`config.mk`:
```
export PLATFORM = ihp-sg13g2
export DESIGN_NAME = debounced_edge_detector
export DESIGN_NICKNAME = d
export VERILOG_FILES = /design/src/rtl/edge_det_pkg.sv /design/src/rtl/debounced_edge_detector_edge_channel.sv /design/src/rtl/debounced_edge_detector.sv
export SDC_FILE = /design/constraint.sdc
export NUM_CORES = 1
export LEC_CHECK = 0
export ABC_AREA = 1
export BUFFER_PORTS_ARGS = -buffer_cell sg13g2_buf_2
export CAP_MARGIN = 0
export CORE_MARGIN = 18
export CORE_UTILIZATION = 50
export DETAILED_ROUTE_END_ITERATION = 8
export PLACE_DENSITY = 0.72
export SLEW_MARGIN = 10
export SYNTH_ARGS = -nofsm -noshare
export SYNTH_HDL_FRONTEND = slang
export SYNTH_SLANG_ARGS = --single-unit
```
`constraint.sdc`:
```
create_clock -name clock -period 3.5 [get_ports clock]
set_input_delay 0.525 -clock clock [delete_from_list [all_inputs] [get_ports clock]]
set_output_delay 0.525 -clock clock [all_outputs]
set_load 0.1 [all_outputs]
```
`src/rtl/edge_det_pkg.sv`:
```
// Shared types and constants for the debounced edge detector: channel FSM
// states, edge_mode encodings and the debounce counter width helper.
package edge_det_pkg;

    typedef enum logic [1:0] {
        LOW       = 2'b00,
        RISE_WAIT = 2'b01,
        HIGH      = 2'b10,
        FALL_WAIT = 2'b11
    } state_t;

    localparam logic [1:0] MODE_RISE = 2'b00;
    localparam logic [1:0] MODE_FALL = 2'b01;
    localparam logic [1:0] MODE_BOTH = 2'b10;
    localparam logic [1:0] MODE_OFF  = 2'b11;

    // Width that can hold 0..n inclusive, never narrower than one bit.
    function automatic int cnt_width(input int n);
        return (n < 1) ? 1 : $clog2(n + 1);
    endfunction

endpackage

```
`src/rtl/debounced_edge_detector_edge_channel.sv`:
```
// One channel: synchroniser, stable-count debounce FSM, registered event pulse
// and, when EDGE_STICKY_EN is defined, a sticky event flag.
module edge_channel
    import edge_det_pkg::*;
#(
    parameter int SYNC_STAGES     = 2,
    parameter int DEBOUNCE_CYCLES = 16
) (
    input  logic       clock,
    input  logic       reset,
    input  logic       w,
    input  logic [1:0] edge_mode,
    input  logic       event_clr,
    output logic       level,
    output logic       z,
    output logic       z_next,
    output logic       event_flag
);

    localparam int             CW       = cnt_width(DEBOUNCE_CYCLES);
    localparam logic [CW-1:0]  CNT_LAST = CW'(DEBOUNCE_CYCLES - 1);

    logic [SYNC_STAGES-1:0] sync_q, sync_d;
    state_t                 state_q, state_d;
    logic [CW-1:0]          cnt_q, cnt_d;
    logic                   z_q, z_d;
    logic                   s, rise, fall;

    assign sync_d = {sync_q[SYNC_STAGES-2:0], w};
    assign s      = sync_q[SYNC_STAGES-1];

    always_comb begin
        // NOTE: every output gets a default first so no path through the case infers a latch.
        state_d = state_q;
        cnt_d   = cnt_q;
        rise    = 1'b0;
        fall    = 1'b0;
        case (state_q)
            LOW: if (s) begin
                if (DEBOUNCE_CYCLES == 1) begin
                    state_d = HIGH;
                    cnt_d   = '0;
                    rise    = 1'b1;
                end else begin
                    state_d = RISE_WAIT;
                    cnt_d   = CW'(1);
                end
            end
            RISE_WAIT: begin
                if (!s) begin
                    state_d = LOW;
                    cnt_d   = '0;
                end else if (cnt_q == CNT_LAST) begin
                    state_d = HIGH;
                    cnt_d   = '0;
                    rise    = 1'b1;
                end else begin
                    cnt_d = cnt_q + CW'(1);
                end
            end
            HIGH: if (!s) begin
                if (DEBOUNCE_CYCLES == 1) begin
                    state_d = LOW;
                    cnt_d   = '0;
                    fall    = 1'b1;
                end else begin
                    state_d = FALL_WAIT;
                    cnt_d   = CW'(1);
                end
            end
            FALL_WAIT: begin
                if (s) begin
                    state_d = HIGH;
                    cnt_d   = '0;
                end else if (cnt_q == CNT_LAST) begin
                    state_d = LOW;
                    cnt_d   = '0;
                    fall    = 1'b1;
                end else begin
                    cnt_d = cnt_q + CW'(1);
                end
            end
            default: begin
                state_d = LOW;
                cnt_d   = '0;
            end
        endcase
    end

    // Mode is looked at on the same edge that accepts the new level.
    assign z_d = (rise && (edge_mode == MODE_RISE || edge_mode == MODE_BOTH)) ||
                 (fall && (edge_mode == MODE_FALL || edge_mode == MODE_BOTH));

    // NOTE: reset is asynchronous, so it sits in the sensitivity list and wins over the clock.
    always_ff @(posedge clock or posedge reset) begin
        if (reset) begin
            // NOTE: sequential state uses non-blocking assignments so all flops update together.
            sync_q  <= '0;
            state_q <= LOW;
            cnt_q   <= '0;
            z_q     <= 1'b0;
        end else begin
            sync_q  <= sync_d;
            state_q <= state_d;
            cnt_q   <= cnt_d;
            z_q     <= z_d;
        end
    end

    assign level  = (state_q == HIGH) || (state_q == FALL_WAIT);
    assign z      = z_q;
    assign z_next = z_d;

`ifdef EDGE_STICKY_EN
    logic flag_q, flag_d;

    // A new pulse takes priority over a simultaneous clear.
    always_comb begin
        flag_d = flag_q;
        if (z_d)            flag_d = 1'b1;
        else if (event_clr) flag_d = 1'b0;
    end

    always_ff @(posedge clock or posedge reset) begin
        if (reset) flag_q <= 1'b0;
        else       flag_q <= flag_d;
    end

    assign event_flag = flag_q;
`else
    logic unused_event_clr;
    assign unused_event_clr = event_clr;
    assign event_flag       = 1'b0;
`endif

endmodule

```
`src/rtl/debounced_edge_detector.sv`:
```
// Multi-channel debounced edge detector top: one edge_channel per input and a
// registered OR of all pulses. Define EDGE_STICKY_EN to enable sticky flags.
module debounced_edge_detector
    import edge_det_pkg::*;
#(
    parameter int CHANNELS        = 4,
    parameter int SYNC_STAGES     = 2,
    parameter int DEBOUNCE_CYCLES = 16
) (
    input  logic                clock,
    input  logic                reset,
    input  logic [CHANNELS-1:0] w,
    input  logic [1:0]          edge_mode,
    input  logic [CHANNELS-1:0] event_clr,
    output logic [CHANNELS-1:0] level,
    output logic [CHANNELS-1:0] z,
    output logic                any_z,
    output logic [CHANNELS-1:0] event_flag
);

    logic [CHANNELS-1:0] z_next;
    logic                any_z_q, any_z_d;

    for (genvar i = 0; i < CHANNELS; i++) begin : g_ch
        edge_channel #(
            .SYNC_STAGES    (SYNC_STAGES),
            .DEBOUNCE_CYCLES(DEBOUNCE_CYCLES)
        ) u_ch (
            .clock     (clock),
            .reset     (reset),
            .w         (w[i]),
            .edge_mode (edge_mode),
            .event_clr (event_clr[i]),
            .level     (level[i]),
            .z         (z[i]),
            .z_next    (z_next[i]),
            .event_flag(event_flag[i])
        );
    end

    // Built from the channels' next-pulse terms so any_z lands in the same cycle as z.
    assign any_z_d = |z_next;

    always_ff @(posedge clock or posedge reset) begin
        if (reset) any_z_q <= 1'b0;
        else       any_z_q <= any_z_d;
    end

    assign any_z = any_z_q;

endmodule

```
Word level (Yosys, flattened, before mapping)
Cells that the tools add are included.

operators by class
  add/sub/neg operators = 4
  equal/unequal tests = 34
  muxes and demuxes = 72
  reductions and logical operators = 32

operators with widths
  kind                 number
  $mux 5               20
  $pmux 5 s4           4
  $mux 2               24
  $pmux 2 s4           4
  $add 5x1->5 const B  4
  $eq 5x4->1 const B   4
  $mux 1               20
  $eq 2x2->1 const B   9
  $reduce_and 4->1     4
  $ne 3x1->1 const B   4
  $ne 3x3->1 const B   4
  $eq 2x1->1 const B   5
  $logic_not 2->1      5
  $logic_or 1x1->1     10
  $logic_and 1x1->1    8
  $ne 2x1->1 const B   4
  $ne 2x2->1 const B   4
  $reduce_and 2->1     4
  $reduce_or 4->1      1

word-level totals
  flip-flop bits (word level) = 41
  bits of input ports = 12
  output and inout bits = 13
  word-level logic and storage cells = 159

Depth between registers and ports, before layout
Gate-level depths: netlist of run 1.

  word-level depth = 7
  gate-level depth with buffers = 7
  gate-level depth less buffers = 7

By module
A second synthesis of run 1 with hierarchy kept.

second synthesis, totals
  cell total of the unflattened synthesis = 245
  area, all modules = 3686.9 µm²

modules (own cells, without submodules)
  module                   instances  cells an instance  area an instance (µm²)  seq. area each (µm²)
  edge_channel             4          60                 899.9                   489.9
  debounced_edge_detector  1          5                  87.1                    49.0

Worst setup path after synthesis of run 1
OpenSTA, ideal clock, no wires.

  path kind = flip-flop to output port
  start point = register g_ch[1].u_ch.state_q[1]
  end point = output level[1]
  arrival = 0.549 ns
  required time = 2.975 ns
  slack = 2.426 ns
  stages on the path, launching flop included = 2
  path buffers = 1
  path through = dfrbpq_1 > buf_1

on the way
  word-level cells in the longest chain between the ends = 2
  elaborated cells on any way between the ends = 3
  classes of those cells = eq/ne: 2; reduce/logical: 1

ends and longest elaborated chain
  item                      RTL line                                     RTL
  start: declaration        debounced_edge_detector_edge_channel.sv:24   state_t state_q, state_d;
  start signal: assignment  debounced_edge_detector_edge_channel.sv:104  state_q <= state_d;
  $eq 2x2->1                debounced_edge_detector_edge_channel.sv:110  assign level = (state_q == HIGH) || (state_q == FALL_WAIT);
  $logic_or 1x1->1 *        debounced_edge_detector_edge_channel.sv:110
  end: declaration          debounced_edge_detector.sv:15                output logic [CHANNELS-1:0] level,

Mark *: on every way between the ends. The rest lies on a longest branch, timed or not.

==> metrics.txt, run 1 <==
share of cells above drive strength 1=0.184; worst reg-to-reg setup slack=2.61 ns; total congestion overflow=0; slowest CP cell=buf_1; Max VDD drop=1.95 mV; CP peak stage delay=0.22 ns; Reg2Reg Depth=6; TNS Setup=0 ns; post-cts sizing count=0; crit end category=async pin; largest fanout on the critical path=7; f_max=811 MHz; worst hold endpoint=g_ch[2].u_ch.sync_q[1]; post-synthesis sequential area ratio=0.607; Post-Route WL=4.07 mm; max_cap viols=0; HP Start=g_ch[2].u_ch.sync_q[0]; CP bufs+invs=5; diode count=0; switch share=0.164; CTS H-tree depth=3; Die Y=117 µm; design area=3600 µm²; Chip Width=117 µm; post-placement setup slack=1.99 ns; port bufs=16; Layout Nets=235; Yosys Warn Count=1; HP Class=register to register; clock root buffer=buf_4; Initial Util=0.517; vias=1210; DR vias/cell=5.31; sequential power share=0.722; initial antenna violation count=0; critical path cell sequence=buf_2 > inv_1 > buf_1 > buf_1 > buf_1; Clock Skews=0.00510 ns; hold-fix buffers at CTS=0; Final Max Tran Viols=0; count of cell types in the netlist=17; area of the multi-input gates=1070 µm²; reg2reg end=g_ch[2].u_ch.state_q[1]; Clock Power Share=0.227; Final Hold Viols=0; first-pass GRT wire length=6.97 mm; Synth Instances=199; largest net degree at the start of global routing=9; total length of routed Metal4 wires=4 µm; Metal3 WL=1.85 mm; P_sw=0.000150 W; row count=21; Area growth, synth to finish=8.83%; arrival time worst endpoint=1.30 ns; Final min period=1.23 ns; vias in the first global route=1254; clock tree buffer depth=2; max_slew headroom=0.913; CP Class=input port to async pin; drt first pass iters=4; I/O pin cnt=25; Worst-Margin Slew=0.218 ns; post-synth top area share=0.607; status=finished, final reports clean; register area=2010 µm²; Top Family by Delay on Critical Path=buffers and inverters; CTS tree=built; reg-to-reg startpoint=g_ch[2].u_ch.cnt_q[0]; Well-Tap Cells=0; syn avg cell area=16.6 µm²; setup bufs post-CTS=0; Tcrit/Tclk final=0.352; Cells on Worst Hold Path=0; synthesized cell area=3310 µm²; count leader, synth=dfrbpq_1; PD cells=254 nW/µm²; Top cell by count, worst path=buf_1; # fillers=348; core area=6400 µm²; WL Metal2=2.21 mm; leak pwr=192 nW; post-DP HPWL=3.05 mm; combinational power share=0.052; Critical Path RT=3.57 ns; placed insts=212; post-synthesis register bit count=41; synth top area cells=dfrbpq_1, nor2_1, nand2_1; commonest cells in the netlist=dfrbpq_1, inv_1, nor2_1; Setup crit start kind=input port; placed cell area=3430 µm²; GPL Wtd Cong=0.480; RSZ-0062 raised after global routing=false; drt drc=0; remaining antenna violation count=0; max-fanout violation count=0; setup slack after layout=2.27 ns; clock-pin slew on the worst setup and hold paths=0.04 ns; Num CTS Buffers=9; clk sink count=41; P_int=0.000765 W; area leader, netlist=dfrbpq_1; ys flop type=dfrbpq_1; All-Layer GR Usage=0.0469; DR WL/cell=17.9 µm; Worst-Skew Late Latency=0.23 ns; die area=13800 µm²; initial DRC count=44; endpoints failing setup=0; Cell Count, Final, Fillers Out=228
## flip-flops by register name, indices dropped and copies added, names as in the netlist
name,count
g_ch.u_ch.z,4
any_z,1
g_ch.u_ch.state_q,8
g_ch.u_ch.cnt_q,20
g_ch.u_ch.sync_q,8
## cell usage in the layout, fill, tap and decap left out
cell type and count:
a21oi_1 16, a22oi_1 2, buf_1 6, buf_2 16, buf_4 9, dfrbpq_1 41, inv_1 32, nand2_1 22
nand2_2 6, nand2b_1 3, nand3_1 10, nand4_1 1, nor2_1 24, nor2_2 11, nor2b_1 8, nor3_1 1
o21ai_1 11, tielo 4, xnor2_1 5
## per-layer routing
metal | global-route usage | vias to the layer above | part of all wire
Metal5 | 0 | - | 0
Metal4 | 0 | 0 | 0.00098
Metal3 | 0.0723 | 2 | 0.46
Metal2 | 0.122 | 511 | 0.54
Metal1 | - | 697 | -
## per-stage QoR
stage	hold WS [ns]	utilization	total power, W
finish	0.199	0.562	0.000915
global route	0.202	0.562	0.000951
CTS	0.200	0.562	0.000921
detailed placement	0.188	0.536	0.000715
global placement	0.185	0.536	0.000714
floorplan	0.184	-	0.000704
## kinds of logic (layout without fill, tap and decap cells)
group | count (synthesis) | in the layout | share of synthesized area
xor gates and xnor gates | 5 | 5 | 0.0219
and+or+nand+nor | 86 | 86 | 0.221
other | 1 | 4 | 0.00219
buffers and inverters | 37 | 63 | 0.0675
AOI/OAI and AO/OA | 29 | 29 | 0.0806
DFF | 41 | 41 | 0.607
## worst reg2reg max path: cells and delay by family (launching register included)
kind	cells	stage delay, ns
AO/OA/AOI/OAI	1	0.04
flip-flops	1	0.24
AND/OR/NAND/NOR	5	0.49
## worst max-delay path by stage
stage / startpoint / endpoint / depth (start not counted)
global placement: reset / g_ch[3].u_ch.cnt_q[2] / 5
global route: reset / g_ch[3].u_ch.cnt_q[2] / 5
detailed placement: reset / g_ch[3].u_ch.cnt_q[2] / 5
floorplan: reset / any_z / 1
CTS: reset / g_ch[3].u_ch.cnt_q[2] / 5
finish: reset / g_ch[3].u_ch.state_q[0] / 5
## power groups by stage
stage	Combinational (W)	Clock, W	Sequential [W]
floorplan	0.0000380	0	0.000666
global placement	0.0000464	0	0.000667
global route	0.0000533	0.000236	0.000662
CTS	0.0000477	0.000213	0.000660
finish	0.0000471	0.000208	0.000660
detailed placement	0.0000471	0	0.000668
## area by class of cell
type | count | area share
sequential | 41 | 0.558
multi-input combinational | 120 | 0.297
timing repair buffer | 22 | 0.0524
inverter | 25 | 0.0378
clock buffer | 9 | 0.0363
clock inverter | 7 | 0.0106
tie | 4 | 0.00806
Note: power is estimated with default switching activity, not from simulation.
==> run 2, diff against run 1 <==
--- a/config.mk
+++ b/config.mk
@@ -11,7 +11,7 @@
 export CORE_MARGIN = 18
 export CORE_UTILIZATION = 50
 export DETAILED_ROUTE_END_ITERATION = 8
-export PLACE_DENSITY = 0.72
+export PLACE_DENSITY = 0.75
 export SLEW_MARGIN = 10
 export SYNTH_ARGS = -nofsm -noshare
 export SYNTH_HDL_FRONTEND = slang
==> constraint.sdc (replaced) <==
create_clock -name clock -period 1 [get_ports clock]
set_input_delay 0.15 -clock clock [delete_from_list [all_inputs] [get_ports clock]]
set_output_delay 0.15 -clock clock [all_outputs]
set_load 0.1 [all_outputs]
==> metrics.txt, run 2 (synthesis results as in run 1) <==
first-pass GRT wire length=7.19 mm; arrival time worst endpoint=0.76 ns; most frequent cells in the layout=dfrbpq_1, inv_1, nor2_1; Num CTS Buffers=9; PD cells=871 nW/µm²; Die Y=117 µm; drt first pass iters=4; placed cell area=3450 µm²; Max VDD drop=8.43 mV; Cell Count, Final, Fillers Out=234; design area=3690 µm²; max-fanout violation count=0; clk sink count=41; I/O pin cnt=25; clock-pin slew on the worst setup and hold paths=0.04 ns; largest net degree at the start of global routing=9; All-Layer GR Usage=0.0478; diode count=0; Critical Path RT=0.85 ns; vias in the first global route=1291; commonest non-fill, non-tap cell in the layout=dfrbpq_1; drt drc=0; clock tree buffer depth=2; DR vias/cell=5.26; initial DRC count=42; Tcrit/Tclk final=0.907; die area=13800 µm²; placed insts=214; Regs by FF count=g_ch.u_ch.cnt_q (20), g_ch.u_ch.state_q (8), g_ch.u_ch.sync_q (8); TNS Setup=0 ns; CP bufs+invs=2; Chip Width=117 µm; Worst-Margin Slew=0.220 ns; max reg flops=20; largest fanout on the critical path=4; Setup crit start kind=register; slowest CP cell=buf_2; DR WL/cell=17.8 µm; CTS tree=built; post-DP HPWL=3.19 mm; initial antenna violation count=0; Post-Route WL=4.17 mm; Post-Route Utilization=0.577; Top Family by Delay on Critical Path=buffers and inverters; vias=1230; share of cells above drive strength 1=0.205; Clock Skews=0.00380 ns; CP peak stage delay=0.23 ns; Final Hold Viols=0; port bufs=16; row count=21; clock root buffer=buf_4; CTS H-tree depth=3; Worst-Skew Late Latency=0.22 ns; RSZ-0062 raised after global routing=false; core area=6400 µm²; GPL Wtd Cong=0.475; critical path cell sequence=buf_1 > buf_2; max_slew headroom=0.912; Most flops, register=g_ch.u_ch.cnt_q; endpoints failing setup=0; worst reg-to-reg setup slack=0.13 ns; max_cap viols=0; HP Class=input port to async pin; f_max=1100 MHz; status=finished, final reports clean; crit end category=primary output; Final Max Tran Viols=0; Final min period=0.907 ns; Well-Tap Cells=0; Initial Util=0.517; remaining antenna violation count=0; total power draw=0.00321 W; CP Class=register to primary output; total congestion overflow=0; leak pwr=188 nW; Area growth, synth to finish=11.6%; Layout Nets=241
## run 2: cell count changes in the layout (fill, tap and decap cells not counted)
| cell | change |
|---|---|
| buf_2 | +4 |
| dlygate4sd3_1 | +4 |
| buf_1 | -2 |
| dfrbpq_1 | -1 |
| dfrbpq_2 | +1 |
| inv_1 | -1 |
| inv_2 | +1 |
## run 2: metal layers
layer	wire length (µm)	global-route usage	up-vias
Metal1	-	-	710
Metal2	2270	0.123	511
Metal3	1860	0.0743	9
Metal4	46	0	0
Metal5	0	0	-
## run 2: power by group
group	switching (W)	total (W)	internal, W
combinational	0.000118	0.000178	0.0000600
clock	0.000373	0.000724	0.000351
sequential	0.0000326	0.00231	0.00228
## run 2: final cells by class
cell class                 count  area, µm²
inverter                      25        138
multi-input combinational    120       1070
tie                            4       29.0
sequential                    41       2010
timing repair buffer          28        276
clock inverter                 7       38.1
clock buffer                   9        131
fill                         346       2710
## run 2: repair_timing
action	CTS	global route
resized for setup	0	1
setup buffers	0	0
endpoints found under the setup margin	0	1
hold endpoints to repair	3	1
hold buffers	3	1
## run 2: through the flow
stage | setup WS, ns | hold WS [ns]
CTS | 0.0757 | 0.00123
finish | 0.0929 | 0.138
global route | 0.00329 | 0.115
floorplan | 0.236 | 0.182
detailed placement | 0.131 | 0.184
global placement | 0.150 | 0.184
## run 2: final timing paths
kind                            cells past startpoint                     from                endpoint
worst max register to register                      6    g_ch[1].u_ch.cnt_q[0]                   any_z
min in group clock                                  0   g_ch[1].u_ch.sync_q[0]  g_ch[1].u_ch.sync_q[1]
worst max-delay path                                2  g_ch[2].u_ch.state_q[1]                level[2]
max in group asynchronous                           4                    reset          g_ch[2].u_ch.z
worst min-delay path                                2                    reset  g_ch[0].u_ch.sync_q[0]
worst min register to register                      0   g_ch[1].u_ch.sync_q[0]  g_ch[1].u_ch.sync_q[1]
==> run 3, diff against run 2 <==
--- a/config.mk
+++ b/config.mk
@@ -11,7 +11,8 @@
 export CORE_MARGIN = 18
 export CORE_UTILIZATION = 50
 export DETAILED_ROUTE_END_ITERATION = 8
-export PLACE_DENSITY = 0.75
+export MAX_ROUTING_LAYER = Metal4
+export PLACE_DENSITY = 0.85
 export SLEW_MARGIN = 10
 export SYNTH_ARGS = -nofsm -noshare
 export SYNTH_HDL_FRONTEND = slang
==> constraint.sdc (replaced) <==
create_clock -name clock -period 0.8 [get_ports clock]
set_input_delay 0.12 -clock clock [delete_from_list [all_inputs] [get_ports clock]]
set_output_delay 0.12 -clock clock [all_outputs]
set_load 0.1 [all_outputs]
==> metrics.txt, run 3 (synthesis results as in run 1) <==
crit end category=register; # fillers=309; combinational power share=0.078; die area=13800 µm²; Worst-Skew Late Latency=0.23 ns; Well-Tap Cells=0; Max VDD drop=7.62 mV; CTS H-tree depth=3; endpoints failing setup=11; DR WL/cell=19.7 µm; diode count=0; Regs by FF count=g_ch.u_ch.cnt_q (20), g_ch.u_ch.state_q (8), g_ch.u_ch.sync_q (8); post-DP HPWL=3.56 mm; Critical Path RT=0.92 ns; Setup crit start kind=register; initial DRC count=41; slowest CP cell=dfrbpq_2; P_int=0.00342 W; Reg2Reg Depth=6; post-placement setup slack=-0.0303 ns; P_sw=0.000703 W; Final min period=0.866 ns; Initial Util=0.517; max-fanout violation count=0; Layout Nets=283; f_max=1160 MHz; max_cap viols=0; CP Class=register to register; Final Hold Viols=0; vias in the first global route=1461; clk sink count=41; switch share=0.170; All-Layer GR Usage=0.0782; core area=6400 µm²; Most flops, register=g_ch.u_ch.cnt_q; drt drc=0; Post-Route Utilization=0.662; Clock Power Share=0.221; row count=21; Die Y=117 µm; arrival time worst endpoint=0.98 ns; I/O pin cnt=25; Hold Slack=0.135 ns; first-pass GRT wire length=8.44 mm; remaining antenna violation count=0; PD cells=974 nW/µm²; reg2reg end=g_ch[1].u_ch.state_q[1]; Top cell by count, worst path=nor2_2; critical path cell sequence=nand2_2 > nor2_2 > nand3_1 > nor2_2 > buf_2 > a21oi_2; max_slew headroom=0.910; Num CTS Buffers=9; HP Class=input port to async pin; share of cells above drive strength 1=0.333; Clock Skews=0.00626 ns; violated checks=negative setup slack; Chip Width=117 µm; total congestion overflow=0; total power draw=0.00413 W; initial antenna violation count=0; clock tree buffer depth=2; setup slack after layout=-0.0655 ns; vias=1435; max reg flops=20; Final Max Tran Viols=0; port bufs=16; drt first pass iters=4; clock-pin slew on the worst setup and hold paths=0.05 ns; largest net degree at the start of global routing=9; Tcrit/Tclk final=1.08; Area growth, synth to finish=28.1%; GPL Wtd Cong=0.621; clock root buffer=buf_4; largest fanout on the critical path=3; worst reg-to-reg setup slack=-0.07 ns; Post-Route WL=5.43 mm; DR vias/cell=5.20; most frequent cells in the layout=buf_1, dfrbpq_1, inv_1; commonest non-fill, non-tap cell in the layout=buf_1; Worst-Margin Slew=0.227 ns; leak pwr=164 nW; CTS tree=built; sequential power share=0.701; RSZ-0062 raised after global routing=true; status=finished with violations; CP peak stage delay=0.19 ns; reg-to-reg startpoint=g_ch[1].u_ch.cnt_q[0]
[run 3: what timing repair did]
item | CTS | global route
setup buffers | 9 | 14
hold buffers | 4 | 0
hold endpoints to repair | 4 | 0
pin swaps | 9 | 19
endpoints found under the setup margin | 14 | 27
gates resized for setup | 13 | 38
[run 3: worst max-delay path by stage]
stage	startpoint	endpoint	slack [ns]	cells after the start
2_1_floorplan	g_ch[2].u_ch.cnt_q[0]	g_ch[2].u_ch.state_q[1]	0.04	6
4_1_cts	g_ch[1].u_ch.cnt_q[1]	g_ch[1].u_ch.state_q[0]	-0.006	6
3_3_place_gp	g_ch[2].u_ch.sync_q[1]	g_ch[2].u_ch.cnt_q[2]	0.02	5
3_5_place_dp	g_ch[1].u_ch.state_q[1]	g_ch[1].u_ch.cnt_q[1]	-0.03	4
5_1_grt	g_ch[1].u_ch.cnt_q[0]	g_ch[1].u_ch.state_q[1]	-0.12	6
6_report	g_ch[1].u_ch.cnt_q[0]	g_ch[1].u_ch.state_q[1]	-0.07	6
[run 3: per-stage QoR]
| stage | cell area, µm² | std cells | setup TNS [ns] |
|---|---|---|---|
| detailed placement | 3640 | 234 | -0.0560 |
| global route | 4240 | 276 | -1.34 |
| global placement | 3640 | 234 | 0 |
| CTS | 3990 | 263 | -0.0123 |
| floorplan | 3330 | 202 | 0 |
| finish | 4240 | 276 | -0.268 |
[run 3: power groups by stage]
stage          Clock [W]  Sequential [W]  Combinational [W]
4_1_cts         0.000932         0.00288           0.000289
3_5_place_dp           0         0.00291           0.000264
6_report        0.000911         0.00289           0.000323
3_3_place_gp           0         0.00291           0.000254
2_1_floorplan          0         0.00291           0.000167
5_1_grt          0.00102         0.00290           0.000358
[run 3: worst max-delay path: cells and delay by family, from the launching register on]
kind	cells	cell delay (ns)
DFF	1	0.19
AOI/OAI and AO/OA	1	0.05
and+or+nand+nor	4	0.40
buffers and inverters	1	0.11
[run 3: routing by layer]
| layer | wire length [µm] | part of all wire | vias up | GRT usage |
|---|---|---|---|---|
| Metal3 | 2060 | 0.38 | 20 | 0.0803 |
| Metal2 | 3280 | 0.60 | 620 | 0.154 |
| Metal1 | - | - | 795 | - |
| Metal5 | 0 | 0 | - | - |
| Metal4 | 93 | 0.017 | 0 | 0 |
[run 3: cell type report]
| cell class | instances | area [µm²] | share of cell area |
|---|---|---|---|
| Timing Repair Buffer | 70 | 695 | 0.164 |
| Inverter | 25 | 143 | 0.0338 |
| Clock inverter | 7 | 38.1 | 0.00899 |
| Tie cell | 4 | 29.0 | 0.00685 |
| Multi-Input combinational cell | 120 | 1170 | 0.277 |
| Sequential cell | 41 | 2030 | 0.479 |
| Clock buffer | 9 | 131 | 0.0308 |
